$ cat config.mk
export PLATFORM = ihp-sg13g2
export DESIGN_NAME = alu_seq
export DESIGN_NICKNAME = d
export VERILOG_FILES = /design/src/rtl/alu_pkg.sv /design/src/rtl/alu_shift_step.sv /design/src/rtl/alu_seq.sv
export SDC_FILE = /design/constraint.sdc
export NUM_CORES = 1
export LEC_CHECK = 0
export BUFFER_PORTS_ARGS = -buffer_cell sg13g2_buf_2
export CORE_ASPECT_RATIO = 1.25
export CORE_MARGIN = 24
export CORE_UTILIZATION = 57
export DETAILED_ROUTE_END_ITERATION = 6
export PLACE_DENSITY = 0.87
export SYNTH_ARGS = -nofsm -noshare
export SYNTH_HDL_FRONTEND = slang
export SYNTH_HIERARCHICAL = 1
export SYNTH_SLANG_ARGS = --single-unit
$ cat constraint.sdc
create_clock -name clk -period 2.3 [get_ports clk]
set_input_delay 0.23 -clock clk [delete_from_list [all_inputs] [get_ports clk]]
set_output_delay 0.23 -clock clk [all_outputs]
set_load 0.01 [all_outputs]
$ cat src/rtl/alu_pkg.sv
// alu_pkg: shared definitions for the sequential ALU.
//   - Opcode localparams. The top two opcode bits select the class; the low
//     two bits select the operation within the class.
//   - Class field constants (CLS_ARITH, CLS_REL, CLS_SHIFT).
//   - Shift mode encodings, equal to op_code[1:0] of the shift opcodes.
//   - state_t, the control FSM state.
package alu_pkg;

  localparam logic [5:0] OP_ADD = 6'b010000;
  localparam logic [5:0] OP_SUB = 6'b010001;
  localparam logic [5:0] OP_EQ  = 6'b100000;
  localparam logic [5:0] OP_NE  = 6'b100001;
  localparam logic [5:0] OP_LTU = 6'b100010;
  localparam logic [5:0] OP_LTS = 6'b100011;
  localparam logic [5:0] OP_SLL = 6'b110000;
  localparam logic [5:0] OP_SRL = 6'b110001;
  localparam logic [5:0] OP_SRA = 6'b110010;
  localparam logic [5:0] OP_ROR = 6'b110011;

  localparam logic [1:0] CLS_ARITH = 2'b01;
  localparam logic [1:0] CLS_REL   = 2'b10;
  localparam logic [1:0] CLS_SHIFT = 2'b11;

  localparam logic [1:0] SH_SLL = 2'b00;
  localparam logic [1:0] SH_SRL = 2'b01;
  localparam logic [1:0] SH_SRA = 2'b10;
  localparam logic [1:0] SH_ROR = 2'b11;

  typedef enum logic [1:0] {
    IDLE = 2'b00,
    BUSY = 2'b01,
    DONE = 2'b10
  } state_t;

endpackage

$ cat src/rtl/alu_shift_step.sv
// alu_shift_step: combinational single-step shifter.
// The control FSM feeds its accumulator through this block once per BUSY
// cycle, so it only ever has to move the data by at most SHIFT_STEP bits.
// Ports:
//   data     in   WIDTH          value to shift
//   mode     in   2              SH_SLL / SH_SRL / SH_SRA / SH_ROR
//   amt      in   log2(STEP)+1   bits to shift this step (0..SHIFT_STEP)
//   result   out  WIDTH          shifted value
//   out_bit  out  1              last bit shifted/rotated out (0 if amt = 0);
//                                for ROR this is result[WIDTH-1]
module alu_shift_step
  import alu_pkg::*;
#(
  parameter int WIDTH      = 32,
  parameter int SHIFT_STEP = 1
) (
  input  logic [WIDTH-1:0]            data,
  input  logic [1:0]                  mode,
  input  logic [$clog2(SHIFT_STEP):0] amt,
  output logic [WIDTH-1:0]            result,
  output logic                        out_bit
);

  // One guard bit beyond the data catches the last bit shifted out:
  // above the MSB for left shifts, below the LSB for right shifts.
  logic [WIDTH:0] ext;

  always_comb begin
    ext     = '0;
    result  = data;
    out_bit = 1'b0;
    case (mode)
      SH_SLL: begin
        ext     = {1'b0, data} << amt;
        result  = ext[WIDTH-1:0];
        out_bit = ext[WIDTH];
      end
      SH_SRL: begin
        ext     = {data, 1'b0} >> amt;
        result  = ext[WIDTH:1];
        out_bit = ext[0];
      end
      SH_SRA: begin
        ext     = $signed({data, 1'b0}) >>> amt;
        result  = ext[WIDTH:1];
        out_bit = ext[0];
      end
      default: begin
        // ROR; a shift by WIDTH (amt = 0) yields 0, so the OR is still exact.
        result  = (data >> amt) | (data << (WIDTH - int'(amt)));
        out_bit = result[WIDTH-1];
      end
    endcase
  end

endmodule

$ cat src/rtl/alu_seq.sv
// alu_seq: handshaked sequential ALU.
// Arithmetic and relational ops finish in one registered cycle; shifts and
// rotates iterate SHIFT_STEP bits per BUSY cycle through alu_shift_step.
// Optional feature macro: ALU_SEQ_OVF_EN enables the signed-overflow flag v
// for ADD/SUB; without it v is constantly 0.
// Handshake: an op is taken when in_valid && in_ready (in_ready is high only
// in IDLE and never during reset). A result is presented with out_valid and
// every output held stable until out_valid && out_ready; then the block
// returns to IDLE, so a new op is accepted no earlier than the next cycle.
// Ports:
//   clk, rst         clock, synchronous active-high reset
//   in_valid/ready   issue handshake
//   op_code, a, b    operation and operands (shift amount = b[log2(WIDTH)-1:0])
//   c_in             carry-in (ADD) / borrow-in (SUB)
//   out_valid/ready  result handshake
//   ans              result
//   c_out            carry / borrow / last bit shifted out
//   z, n, v, err     zero, negative, signed overflow, illegal opcode
module alu_seq
  import alu_pkg::*;
#(
  parameter int WIDTH      = 32,
  parameter int SHIFT_STEP = 1
) (
  input  logic             clk,
  input  logic             rst,
  input  logic             in_valid,
  output logic             in_ready,
  input  logic [5:0]       op_code,
  input  logic [WIDTH-1:0] a,
  input  logic [WIDTH-1:0] b,
  input  logic             c_in,
  output logic             out_valid,
  input  logic             out_ready,
  output logic [WIDTH-1:0] ans,
  output logic             c_out,
  output logic             z,
  output logic             n,
  output logic             v,
  output logic             err
);

  localparam int SW = $clog2(WIDTH);
  localparam int AW = $clog2(SHIFT_STEP) + 1;
  localparam int EW = WIDTH + 1;

  state_t state, next_state;

  logic [WIDTH-1:0] acc;   // shift accumulator
  logic [SW-1:0]    rem;   // bits still to shift
  logic [1:0]       mode;  // captured shift mode

  logic [SW-1:0]    amt_in;
  logic             accept;
  logic             legal;
  logic             shift_nz;

  logic [EW-1:0]    sum_ext;
  logic [EW-1:0]    diff_ext;
  logic [WIDTH-1:0] imm_ans;
  logic             imm_c;
  logic             imm_v;
  logic             imm_err;

  logic [AW-1:0]    step;
  logic             last_step;
  logic [WIDTH-1:0] sh_res;
  logic             sh_bit;

  assign amt_in = b[SW-1:0];
  assign accept = in_valid && in_ready;

  always_comb begin
    legal = 1'b0;
    case (op_code)
      OP_ADD, OP_SUB, OP_EQ, OP_NE, OP_LTU, OP_LTS,
      OP_SLL, OP_SRL, OP_SRA, OP_ROR: legal = 1'b1;
      default: legal = 1'b0;
    endcase
  end

  // Zero-amount shifts skip BUSY and finish like a one-cycle op.
  assign shift_nz = legal && (op_code[5:4] == CLS_SHIFT) && (amt_in != '0);

  // Single-cycle result, used for everything that does not enter BUSY.
  always_comb begin
    sum_ext  = {1'b0, a} + {1'b0, b} + EW'(c_in);
    // The extra top bit of the difference is the unsigned borrow.
    diff_ext = {1'b0, a} - {1'b0, b} - EW'(c_in);
    imm_ans  = '0;
    imm_c    = 1'b0;
    imm_v    = 1'b0;
    imm_err  = 1'b0;
    case (op_code)
      OP_ADD: begin
        imm_ans = sum_ext[WIDTH-1:0];
        imm_c   = sum_ext[WIDTH];
`ifdef ALU_SEQ_OVF_EN
        imm_v   = (a[WIDTH-1] == b[WIDTH-1]) && (sum_ext[WIDTH-1] != a[WIDTH-1]);
`endif
      end
      OP_SUB: begin
        imm_ans = diff_ext[WIDTH-1:0];
        imm_c   = diff_ext[WIDTH];
`ifdef ALU_SEQ_OVF_EN
        imm_v   = (a[WIDTH-1] != b[WIDTH-1]) && (diff_ext[WIDTH-1] != a[WIDTH-1]);
`endif
      end
      OP_EQ:  imm_ans = WIDTH'(a == b);
      OP_NE:  imm_ans = WIDTH'(a != b);
      OP_LTU: imm_ans = WIDTH'(a < b);
      OP_LTS: imm_ans = WIDTH'($signed(a) < $signed(b));
      OP_SLL, OP_SRL, OP_SRA, OP_ROR: imm_ans = a;  // only reached with amount 0
      default: imm_err = 1'b1;
    endcase
  end

  // Per-cycle step size: min(rem, SHIFT_STEP).
  always_comb begin
    if (int'(rem) > SHIFT_STEP) begin
      step      = AW'(SHIFT_STEP);
      last_step = 1'b0;
    end else begin
      step      = AW'(rem);
      last_step = 1'b1;
    end
  end

  alu_shift_step #(
    .WIDTH      (WIDTH),
    .SHIFT_STEP (SHIFT_STEP)
  ) u_shift_step (
    .data    (acc),
    .mode    (mode),
    .amt     (step),
    .result  (sh_res),
    .out_bit (sh_bit)
  );

  // FSM state register.
  always_ff @(posedge clk) begin
    if (rst) state <= IDLE;
    else     state <= next_state;
  end

  // FSM next state and handshake outputs.
  always_comb begin
    next_state = state;
    in_ready   = 1'b0;
    out_valid  = 1'b0;
    case (state)
      IDLE: begin
        in_ready = !rst;
        if (in_valid && !rst) next_state = shift_nz ? BUSY : DONE;
      end
      BUSY: begin
        if (last_step) next_state = DONE;
      end
      DONE: begin
        out_valid = 1'b1;
        if (out_ready) next_state = IDLE;
      end
      default: next_state = IDLE;
    endcase
  end

  // Datapath and result registers. Results only change on the way into DONE,
  // so they stay put through DONE and keep their value in IDLE/BUSY.
  always_ff @(posedge clk) begin
    if (rst) begin
      acc   <= '0;
      rem   <= '0;
      mode  <= '0;
      ans   <= '0;
      c_out <= 1'b0;
      z     <= 1'b0;
      n     <= 1'b0;
      v     <= 1'b0;
      err   <= 1'b0;
    end else begin
      case (state)
        IDLE: begin
          if (accept) begin
            if (shift_nz) begin
              acc  <= a;
              rem  <= amt_in;
              mode <= op_code[1:0];
            end else begin
              ans   <= imm_ans;
              c_out <= imm_c;
              z     <= (imm_ans == '0);
              n     <= imm_ans[WIDTH-1];
              v     <= imm_v;
              err   <= imm_err;
            end
          end
        end
        BUSY: begin
          acc <= sh_res;
          rem <= rem - SW'(step);
          if (last_step) begin
            ans   <= sh_res;
            c_out <= sh_bit;
            z     <= (sh_res == '0);
            n     <= sh_res[WIDTH-1];
            v     <= 1'b0;
            err   <= 1'b0;
          end
        end
        default: ;
      endcase
    end
  end

endmodule

==> flow_summary.ini, run 1 <==
[pwr]
fin_total_pwr_w = 0.00481
irDropWorstVdd_mv = 2.23
powerDensity_nw_per_um2 = 187
p_leak_nw = 790

[timing]
slew_violations = 0
period_share_pct = 112
tightest_slew_ns = 0.317
fin_ws_ns = -0.276
final_hold_viol_count = 0
rsz0062_at_grt = yes
slew-limit-headroom_pct = 87.3
max_freq_mhz = 388
setup_violations = 11
fin_worst_hold_slack_ns = 0.145
drv_fanout = 1
fin_skew_ns = 0.0126
period_needed_ns = 2.58

[synthesis]
avgSynthCellArea_um2 = 11.8
synth_cells = 1749
ys_types = 44
yosys.area_share.simple_pct = 34.6
yosysMostFrequentCell = nand2_1
ys_warn_count = 4
seq_area_frac_synth_pct = 18.0
synth_area_leaders = dfrbpq_1, nand2_1, o21ai_1
synth_compound_area_share_pct = 21.4
yosys-mux-area-fraction_pct = 6.55
synth_top_area_share_pct = 18.0
yosys.area.top_type = dfrbpq_1
synthTopCellsByCount = nand2_1, o21ai_1, nor2_1
synth_top_flop_cell = dfrbpq_1
ys_ff_latch = 76
synth-xor-area-share_pct = 4.64
synth_comb_area_leader = simple AND/OR/NAND/NOR gates
syn-cell-area_um2 = 20700

[floorplanning]
rows = 55
die_h_um = 261
taps = 0
dieArea_um2 = 56900
core_area_um2 = 35300
io_pins = 114
die_w_um = 218
initial_utilization_pct = 58.5

[cts]
cts-root-buf = buf_8
cts_max_level = 4
cts_sinks = 76
clkLatencyLatePin_ns = 0.30
clk_pin_slew_worst_paths_ns = 0.03
cts_buffer_depth = 2
cts_tree = built
cts_buffers = 17

[placement]
io_buffers = 112
dp_slack_ns = -0.496
hpwlAfterDp_mm = 49.3
routabilityCongestion = 0.585

[outcome]
failed_checks = fanout limit, setup timing
status = finished with violations

[worst_setup_path]
r2r_end = z$_SDFFE_PP0P_
reg2reg_depth = 14
crit_start = a[5]
crit_path_max_fanout = 5
timing.rr.start = rem[1]$_SDFFE_PP0P_
timing.reg2reg.setup_slack_ns = -0.07
path_class = in -> reg
worst_ep_required_time_ns = 2.46
crit_path_end_kind = flip-flop
worst_ep_arrival_time_ns = 2.74
critPathLaunchType = primary input
worstSetupEndpoint = z$_SDFFE_PP0P_

[layout]
layout-drive-gt1-share_pct = 12.3
fill_cells = 1609
syn_to_final_growth_pct = 24.3
diodes = 0
utilization_pct = 72.7
fin_nets = 2452

[hold_path]
hold_start = out_ready
hold_class = in -> reg

[detailed_routing]
drcViolationCount = 0
dr.pass1.iters = 5
wl_mm = 65.1
wl_per_cell_um = 27.3
vias_per_cell = 6.86
drt_iter0_markers = 2062
vias = 16300
postRouteAntennaNets = 0

[grt]
grt_pass1_vias = 14400
grt_pass1_wl_mm = 95.1
overflow = 0
antenna_found_initial = 0
grt_max_degree = 17
grt_usage_pct = 14.1

[run]
maxCapViolCount = 0
kinds of logic (layout without fill, tap and decap cells):
kind of cell,count (synthesis),in the layout
compound gates,429,429
xor+xnor,66,66
buf+inv,284,839
mux,74,74
other cells,2,77
flops,76,76
simple gates,818,818
registers in the layout, indices dropped and copies added (netlist names):
register  cells
c_out         1
state         2
mode          2
z             1
acc          32
rem           5
ans          32
err           1
power breakdown:
group | total [W] | internal (W) | switching [W]
Sequential | 0.00184 | 0.00183 | 0.0000158
Clock | 0.00151 | 0.00105 | 0.000462
Combinational | 0.00146 | 0.000618 | 0.000843
how the worst min path moves through the flow:
stage / end / slack (ns) / cells after the start
after floorplan: rem[4]$_SDFFE_PP0P_ / 0.29 / 2
after global placement: ans[16]$_SDFFE_PP0P_ / 0.28 / 2
after detailed placement: ans[12]$_SDFFE_PP0P_ / 0.29 / 2
after CTS: state[1]$_SDFFE_PP0P_ / 0.12 / 3
after global routing: state[1]$_SDFFE_PP0P_ / 0.13 / 3
final: state[1]$_SDFFE_PP0P_ / 0.15 / 3
critical path, stage by stage:
cell,delay (ns)
buf_16,0.06
buf_4,0.08
buf_8,0.06
xor2_1,0.15
nand3_1,0.13
nand2b_2,0.16
buf_2,0.10
nor2_2,0.10
buf_1,0.11
nor4_1,0.05
nor4_1,0.26
mux2_1,0.23
nor2_1,0.08
nand3_1,0.13
nor4_1,0.19
nand4_1,0.22
nor4_2,0.17
nand4_1,0.14
o21ai_1,0.09
layout make-up:
cell class / instances / area [um^2] / area share [%]
Clock inverter: 4 / 21.8 / 0.0848
Timing Repair Buffer: 762 / 6190 / 24.1
Multi-Input combinational cell: 1387 / 14100 / 55.0
Sequential cell: 76 / 3720 / 14.5
Clock buffer: 17 / 749 / 2.92
Tie cell: 77 / 559 / 2.18
Inverter: 56 / 316 / 1.23
timing repair:
action,4_1_cts,5_1_grt
setup endpoints to repair,7,20
setup buffers,26,41
gates cloned,0,0
resized for setup,12,63
pin swaps,43,81
hold buffers,0,0
routing by layer:
layer	routed length, um	GRT usage, %	share of wire, %	vias to the layer above
Metal1	-	-	-	7278
Metal2	27200	35.0	42	7189
Metal3	25000	19.4	38	1788
Metal4	12500	3.98	19	73
Metal5	349	0	0.54	-
cells in the final DEF, fill, tap and decap left out, types with 6 or more instances in the layout:
master and count:
nand2_1 235, a22oi_1 28, and2_1 38, nor3_1 55, buf_4 10, nor2_1 143
xnor2_1 48, nor4_1 30, mux2_1 68, and3_1 13, buf_1 567, inv_1 56
nor4_2 7, nor2b_1 41, nand2b_1 49, nand4_1 40, or3_1 12, dfrbpq_1 76
or2_1 15, a21o_1 32, buf_16 18, nor3_2 7, buf_2 171, mux2_2 6
o21ai_1 182, xor2_1 18, buf_8 13, tiehi 76, nor2b_2 6, a21oi_2 19
a221oi_1 62, nor2_2 7, a21oi_1 105, nand3_1 82, nand2b_2 10
per-stage QoR:
stage               instances  cell area (um^2)  setup TNS, ns
finish                   2379             25700          -1.28
global route             2379             25700          -2.71
CTS                      2345             25100        -0.0699
detailed placement       2298             24000          -4.99
global placement         2298             24000          -3.51
floorplan                1824             21200         -0.165
Note: power is estimated with default switching activity, not from simulation.
==> inputs of run 2 (changes only) <==
Settings changed: PLACE_DENSITY 0.87 to 0.79.
==> run 2 against run 1 <==
The flow still finishes with violations (fanout limit, setup timing). Combinational power is 3% lower. Total power shrank 1.3%. Largest power group unchanged. Sequential cell count unchanged. Setup slack improved by 0.069 ns. Register-to-register slack improved by 0.02 ns. First-iteration DRC count down 26%. Sequential share of layout area down 0.10 points. Core utilization is 0.52 points higher. Highest routed layer unchanged. Final area increased by 0.72%. Clock-buffer cell count unchanged.
==> flow_summary.ini, run 2 (synthesized netlist as in run 1, its figures left out) <==
[grt]
grt_pass1_wl_mm = 89.6
antenna_found_initial = 0
grt_usage_pct = 13.1
grt_pass1_vias = 13900
overflow = 0
grt_max_degree = 17

[timing]
tns_ns = -0.348
setup_violations = 7
final_hold_viol_count = 0
period_share_pct = 109
slew_violations = 0
fin_ws_ns = -0.207
drv_fanout = 1
max_freq_mhz = 399
fin_worst_hold_slack_ns = 0.167
tightest_slew_ns = 0.323
slew-limit-headroom_pct = 87.1
fin_skew_ns = 0.00602
rsz0062_at_grt = yes
period_needed_ns = 2.51

[worst_setup_path]
timing.reg2reg.setup_slack_ns = -0.05
timing.rr.start = rem[1]$_SDFFE_PP0P_
r2r_end = z$_SDFFE_PP0P_
worst_ep_arrival_time_ns = 2.67
reg2reg_depth = 14
path_class = in -> reg
crit_path_end_kind = flip-flop
critPathLaunchType = primary input
worst_ep_required_time_ns = 2.46
crit_path_max_fanout = 7

[hold_path]
hold_class = in -> reg
min_to = state[1]$_SDFFE_PP0P_
hold_path_depth = 3
hold_start = out_ready

[placement]
hpwlAfterDp_mm = 48.1
routabilityCongestion = 0.547
io_buffers = 112
dp_slack_ns = -0.683

[layout]
fin_nets = 2461
regArea_um2 = 3720
fill_cells = 1772
diodes = 0
syn_to_final_growth_pct = 25.1
final_cell_mix = buf_1, nand2_1, o21ai_1
reg_top3 = acc (32), ans (32), rem (5)
multiInputGateArea_um2 = 14100
final_common_cell = buf_1
layout-drive-gt1-share_pct = 12.1

[detailed_routing]
wl_mm = 59.0
drcViolationCount = 0
drt_iter0_markers = 1518
wl_per_cell_um = 24.7
dr.pass1.iters = 5
vias_per_cell = 6.38
vias = 15200
postRouteAntennaNets = 0

[cts]
clk_pin_slew_worst_paths_ns = 0.03
cts_buffers = 17
cts-root-buf = buf_8
cts_max_level = 4
cts_tree = built
cts_sinks = 76
clkLatencyLatePin_ns = 0.30
cts_buffer_depth = 2

[floorplanning]
initial_utilization_pct = 58.5
dieArea_um2 = 56900
die_h_um = 261
rows = 55
io_pins = 114
core_area_um2 = 35300
die_w_um = 218
taps = 0

[pwr]
powerDensity_nw_per_um2 = 184
p_leak_nw = 744
fin_total_pwr_w = 0.00475
irDropWorstVdd_mv = 8.94

[run]
maxCapViolCount = 0

[outcome]
status = finished with violations
failed_checks = fanout limit, setup timing
## run 2: worst max-delay path by stage
stage | from | endpoint | slack (ns)
after floorplan | b[0] | z$_SDFFE_PP0P_ | -0.1
after global placement | a[3] | z$_SDFFE_PP0P_ | -0.65
after detailed placement | a[3] | z$_SDFFE_PP0P_ | -0.68
after CTS | b[24] | z$_SDFFE_PP0P_ | -0.22
after global routing | b[1] | z$_SDFFE_PP0P_ | -0.37
final | b[1] | z$_SDFFE_PP0P_ | -0.21
## run 2: report_power, final
part	internal [W]	switching, W	total (W)
clock	0.00104	0.000445	0.00149
sequential	0.00183	0.0000155	0.00184
combinational	0.000622	0.000796	0.00142
total	0.00349	0.00126	0.00475
## run 2: stage by stage
step | cells | area [um^2] | utilization [%]
after floorplan | 1824 | 21200 | -
after global placement | 2308 | 24100 | 68.2
after detailed placement | 2308 | 24100 | 68.2
after CTS | 2339 | 25000 | 70.9
after global routing | 2388 | 25800 | 73.2
final | 2388 | 25800 | 73.2
## run 2: layout make-up
cell class / instances / share of cell area (%)
repair buffers: 771 / 24.6
tie cells: 77 / 2.16
inverters: 56 / 1.21
clock buffers: 17 / 2.90
clock inverters: 4 / 0.0842
multi-input cells: 1387 / 54.6
flip-flops and latches: 76 / 14.4
## run 2: metal layers
metal / GRT usage [%] / wire, um / vias to the layer above
Metal5: 0 / 75 / -
Metal2: 32.8 / 27100 / 6760
Metal4: 1.50 / 7320 / 18
Metal1: - / - / 7304
Metal3: 19.7 / 24500 / 1165
## run 2: timing repair
item	4_1_cts	5_1_grt
endpoints found under the setup margin	5	15
hold buffers	0	0
pin swaps	14	96
setup buffers	10	51
resized for setup	8	73
## run 2: worst max-delay path: stages
cell and delay, ns:
buf_2 0.10, buf_2 0.10, xnor2_1 0.15, buf_1 0.12
nand4_1 0.17, nor4_2 0.27, a21oi_1 0.11, o21ai_1 0.11
nand4_1 0.20, nor3_1 0.15, nand4_1 0.24, nor4_2 0.14
nand4_1 0.14, nor4_2 0.18, nand4_1 0.13, o21ai_1 0.11
==> inputs of run 3 (changes only) <==
Settings changed: CTS_BUF_LIST set to sg13g2_buf_4.
Clock period 2.3 ns to 2.2 ns, I/O delays scaled along.
==> run 3 against run 2 <==
The flow still finishes with violations (fanout limit, setup timing). Routed wire length shrank 1.5%. Critical endpoint unchanged. Global-route usage about the same. First-iteration DRC count grew 2.3%. Clock power shrank 59%. Largest cell class unchanged. Sequential power grew 4%. Combinational power increased by 4%. Final area down 1.9%. Total power decreased by 16%. Sequential share of layout area rose by 0.28 points. Register-to-register slack worse by 0.21 ns.
==> flow_summary.ini, run 3 (synthesized netlist as in run 1, its figures left out) <==
[timing]
tightest_slew_ns = 0.328
drv_fanout = 1
fin_skew_ns = 0.00864
final_hold_viol_count = 0
rsz0062_at_grt = yes
period_share_pct = 119
max_freq_mhz = 382
slew-limit-headroom_pct = 86.9
period_needed_ns = 2.62
fin_ws_ns = -0.421
setup_violations = 11
slew_violations = 0

[floorplanning]
core_area_um2 = 35300
taps = 0
rows = 55
initial_utilization_pct = 58.5
die_w_um = 218
dieArea_um2 = 56900
io_pins = 114
die_h_um = 261

[detailed_routing]
vias_per_cell = 6.33
wl_metal4_mm = 7.10
wl_per_cell_um = 24.4
postRouteAntennaNets = 0
dr.pass1.iters = 5
drcViolationCount = 0
drt_iter0_markers = 1553
wl_mm = 58.1
highest_layer = Metal5
wl_metal3_mm = 24.2
vias = 15100
drt-metal2-wl_mm = 26.6

[grt]
grt_pass1_wl_mm = 89.4
grt_max_degree = 17
overflow = 0
grt_usage_pct = 13.1
antenna_found_initial = 0
grt_pass1_vias = 14000

[cts]
cts-root-buf = buf_4
cts_buffer_depth = 2
cts_max_level = 4
clkLatencyLatePin_ns = 0.30
hold_buffers = 0
cts_buffers = 17
clk_pin_slew_worst_paths_ns = 0.05
cts_tree = built
cts_sinks = 76

[layout]
fill_cells = 1820
final_cell_mix = buf_1, nand2_1, o21ai_1
fin_nets = 2455
final_common_cell = buf_1
diodes = 0
syn_to_final_growth_pct = 22.8
design_area_um2 = 25400
layout-drive-gt1-share_pct = 12.2
reg_top3 = acc (32), ans (32), rem (5)

[worst_setup_path]
crit_chain = buf_2, xnor2_1, nand4_1, or4_1, buf_1, nor4_1, a221oi_1, nand4_1, nand4_1, nor3_1, nand4_1, nor4_1, nand4_1, nor4_2, nand4_1, o21ai_1
worst_ep_arrival_time_ns = 2.79
path_common_cell = nand4_1
crit_path_end_kind = flip-flop
cp_slowest_stage_delay_ns = 0.28
crit_path_max_fanout = 3
critPathLaunchType = primary input
path_class = in -> reg
crit_path_top_delay_cell = or4_1
worst_ep_required_time_ns = 2.37

[placement]
routabilityCongestion = 0.554
io_buffers = 112
hpwlAfterDp_mm = 48.3
placed_area_um2 = 24200

[pwr]
powerDensity_nw_per_um2 = 158
fin_total_pwr_w = 0.00401
irDropWorstVdd_mv = 3.08
p_leak_nw = 759

[outcome]
failed_checks = fanout limit, setup timing
status = finished with violations

[hold_path]
hold_class = in -> reg

[run]
maxCapViolCount = 0
## run 3: changes by cell type in the layout (fill, tap and decap cells not counted), sizes merged
cell,change
buf,-6
## run 3: per-layer routing
layer	track usage [%]	vias to the layer above
Metal5	0	-
Metal4	1.64	18
Metal3	19.4	1079
Metal2	32.9	6695
Metal1	-	7292
## run 3: layout make-up
class	instances	area (um^2)	area share [%]
clock buffers	17	247	0.973
clock inverters	4	21.8	0.0859
inverters	56	314	1.24
multi-input cells	1387	14100	55.7
flip-flops and latches	76	3720	14.7
tie cells	77	559	2.20
repair buffers	765	6380	25.2
## run 3: worst paths after layout
path | startpoint | to | slack, ns | cells past startpoint
worst max-delay path | b[24] | z$_SDFFE_PP0P_ | -0.42 | 16
worst min-delay path | out_ready | state[1]$_SDFFE_PP0P_ | 0.13 | 3
worst max register to register | rem[1]$_SDFFE_PP0P_ | z$_SDFFE_PP0P_ | -0.26 | 14
worst min register to register | ans[19]$_SDFFE_PP0P_ | ans[19]$_SDFFE_PP0P_ | 0.30 | 2
## run 3: through the flow
stage	cells	setup TNS [ns]	util, %	hold slack [ns]	setup slack (ns)
after global routing	2382	-2.88	71.8	0.0979	-0.490
after global placement	2314	-7.58	68.4	0.283	-0.745
final	2382	-1.31	71.8	0.130	-0.421
after detailed placement	2314	-9.28	68.4	0.286	-0.794
after floorplan	1824	-0.580	-	0.291	-0.187
after CTS	2359	-0.519	70.4	0.113	-0.320
## run 3: where the power goes
| group | internal [W] | switching [W] |
|---|---|---|
| combinational | 0.000655 | 0.000825 |
| clock | 0.000287 | 0.000324 |
| sequential | 0.00190 | 0.0000155 |
| total | 0.00284 | 0.00116 |
## run 3: timing repair
| action | in CTS | in global routing |
|---|---|---|
| pin swaps | 52 | 70 |
| gates resized for setup | 31 | 57 |
| setup buffers | 25 | 28 |
| setup endpoints to repair | 18 | 23 |
## run 3: critical path: cells and delay by family
kind	cells	cell delay [ns]
AO/OA/AOI/OAI	2	0.28
AND/OR/NAND/NOR	11	1.97
buffers and inverters	2	0.19
XOR/XNOR	1	0.12
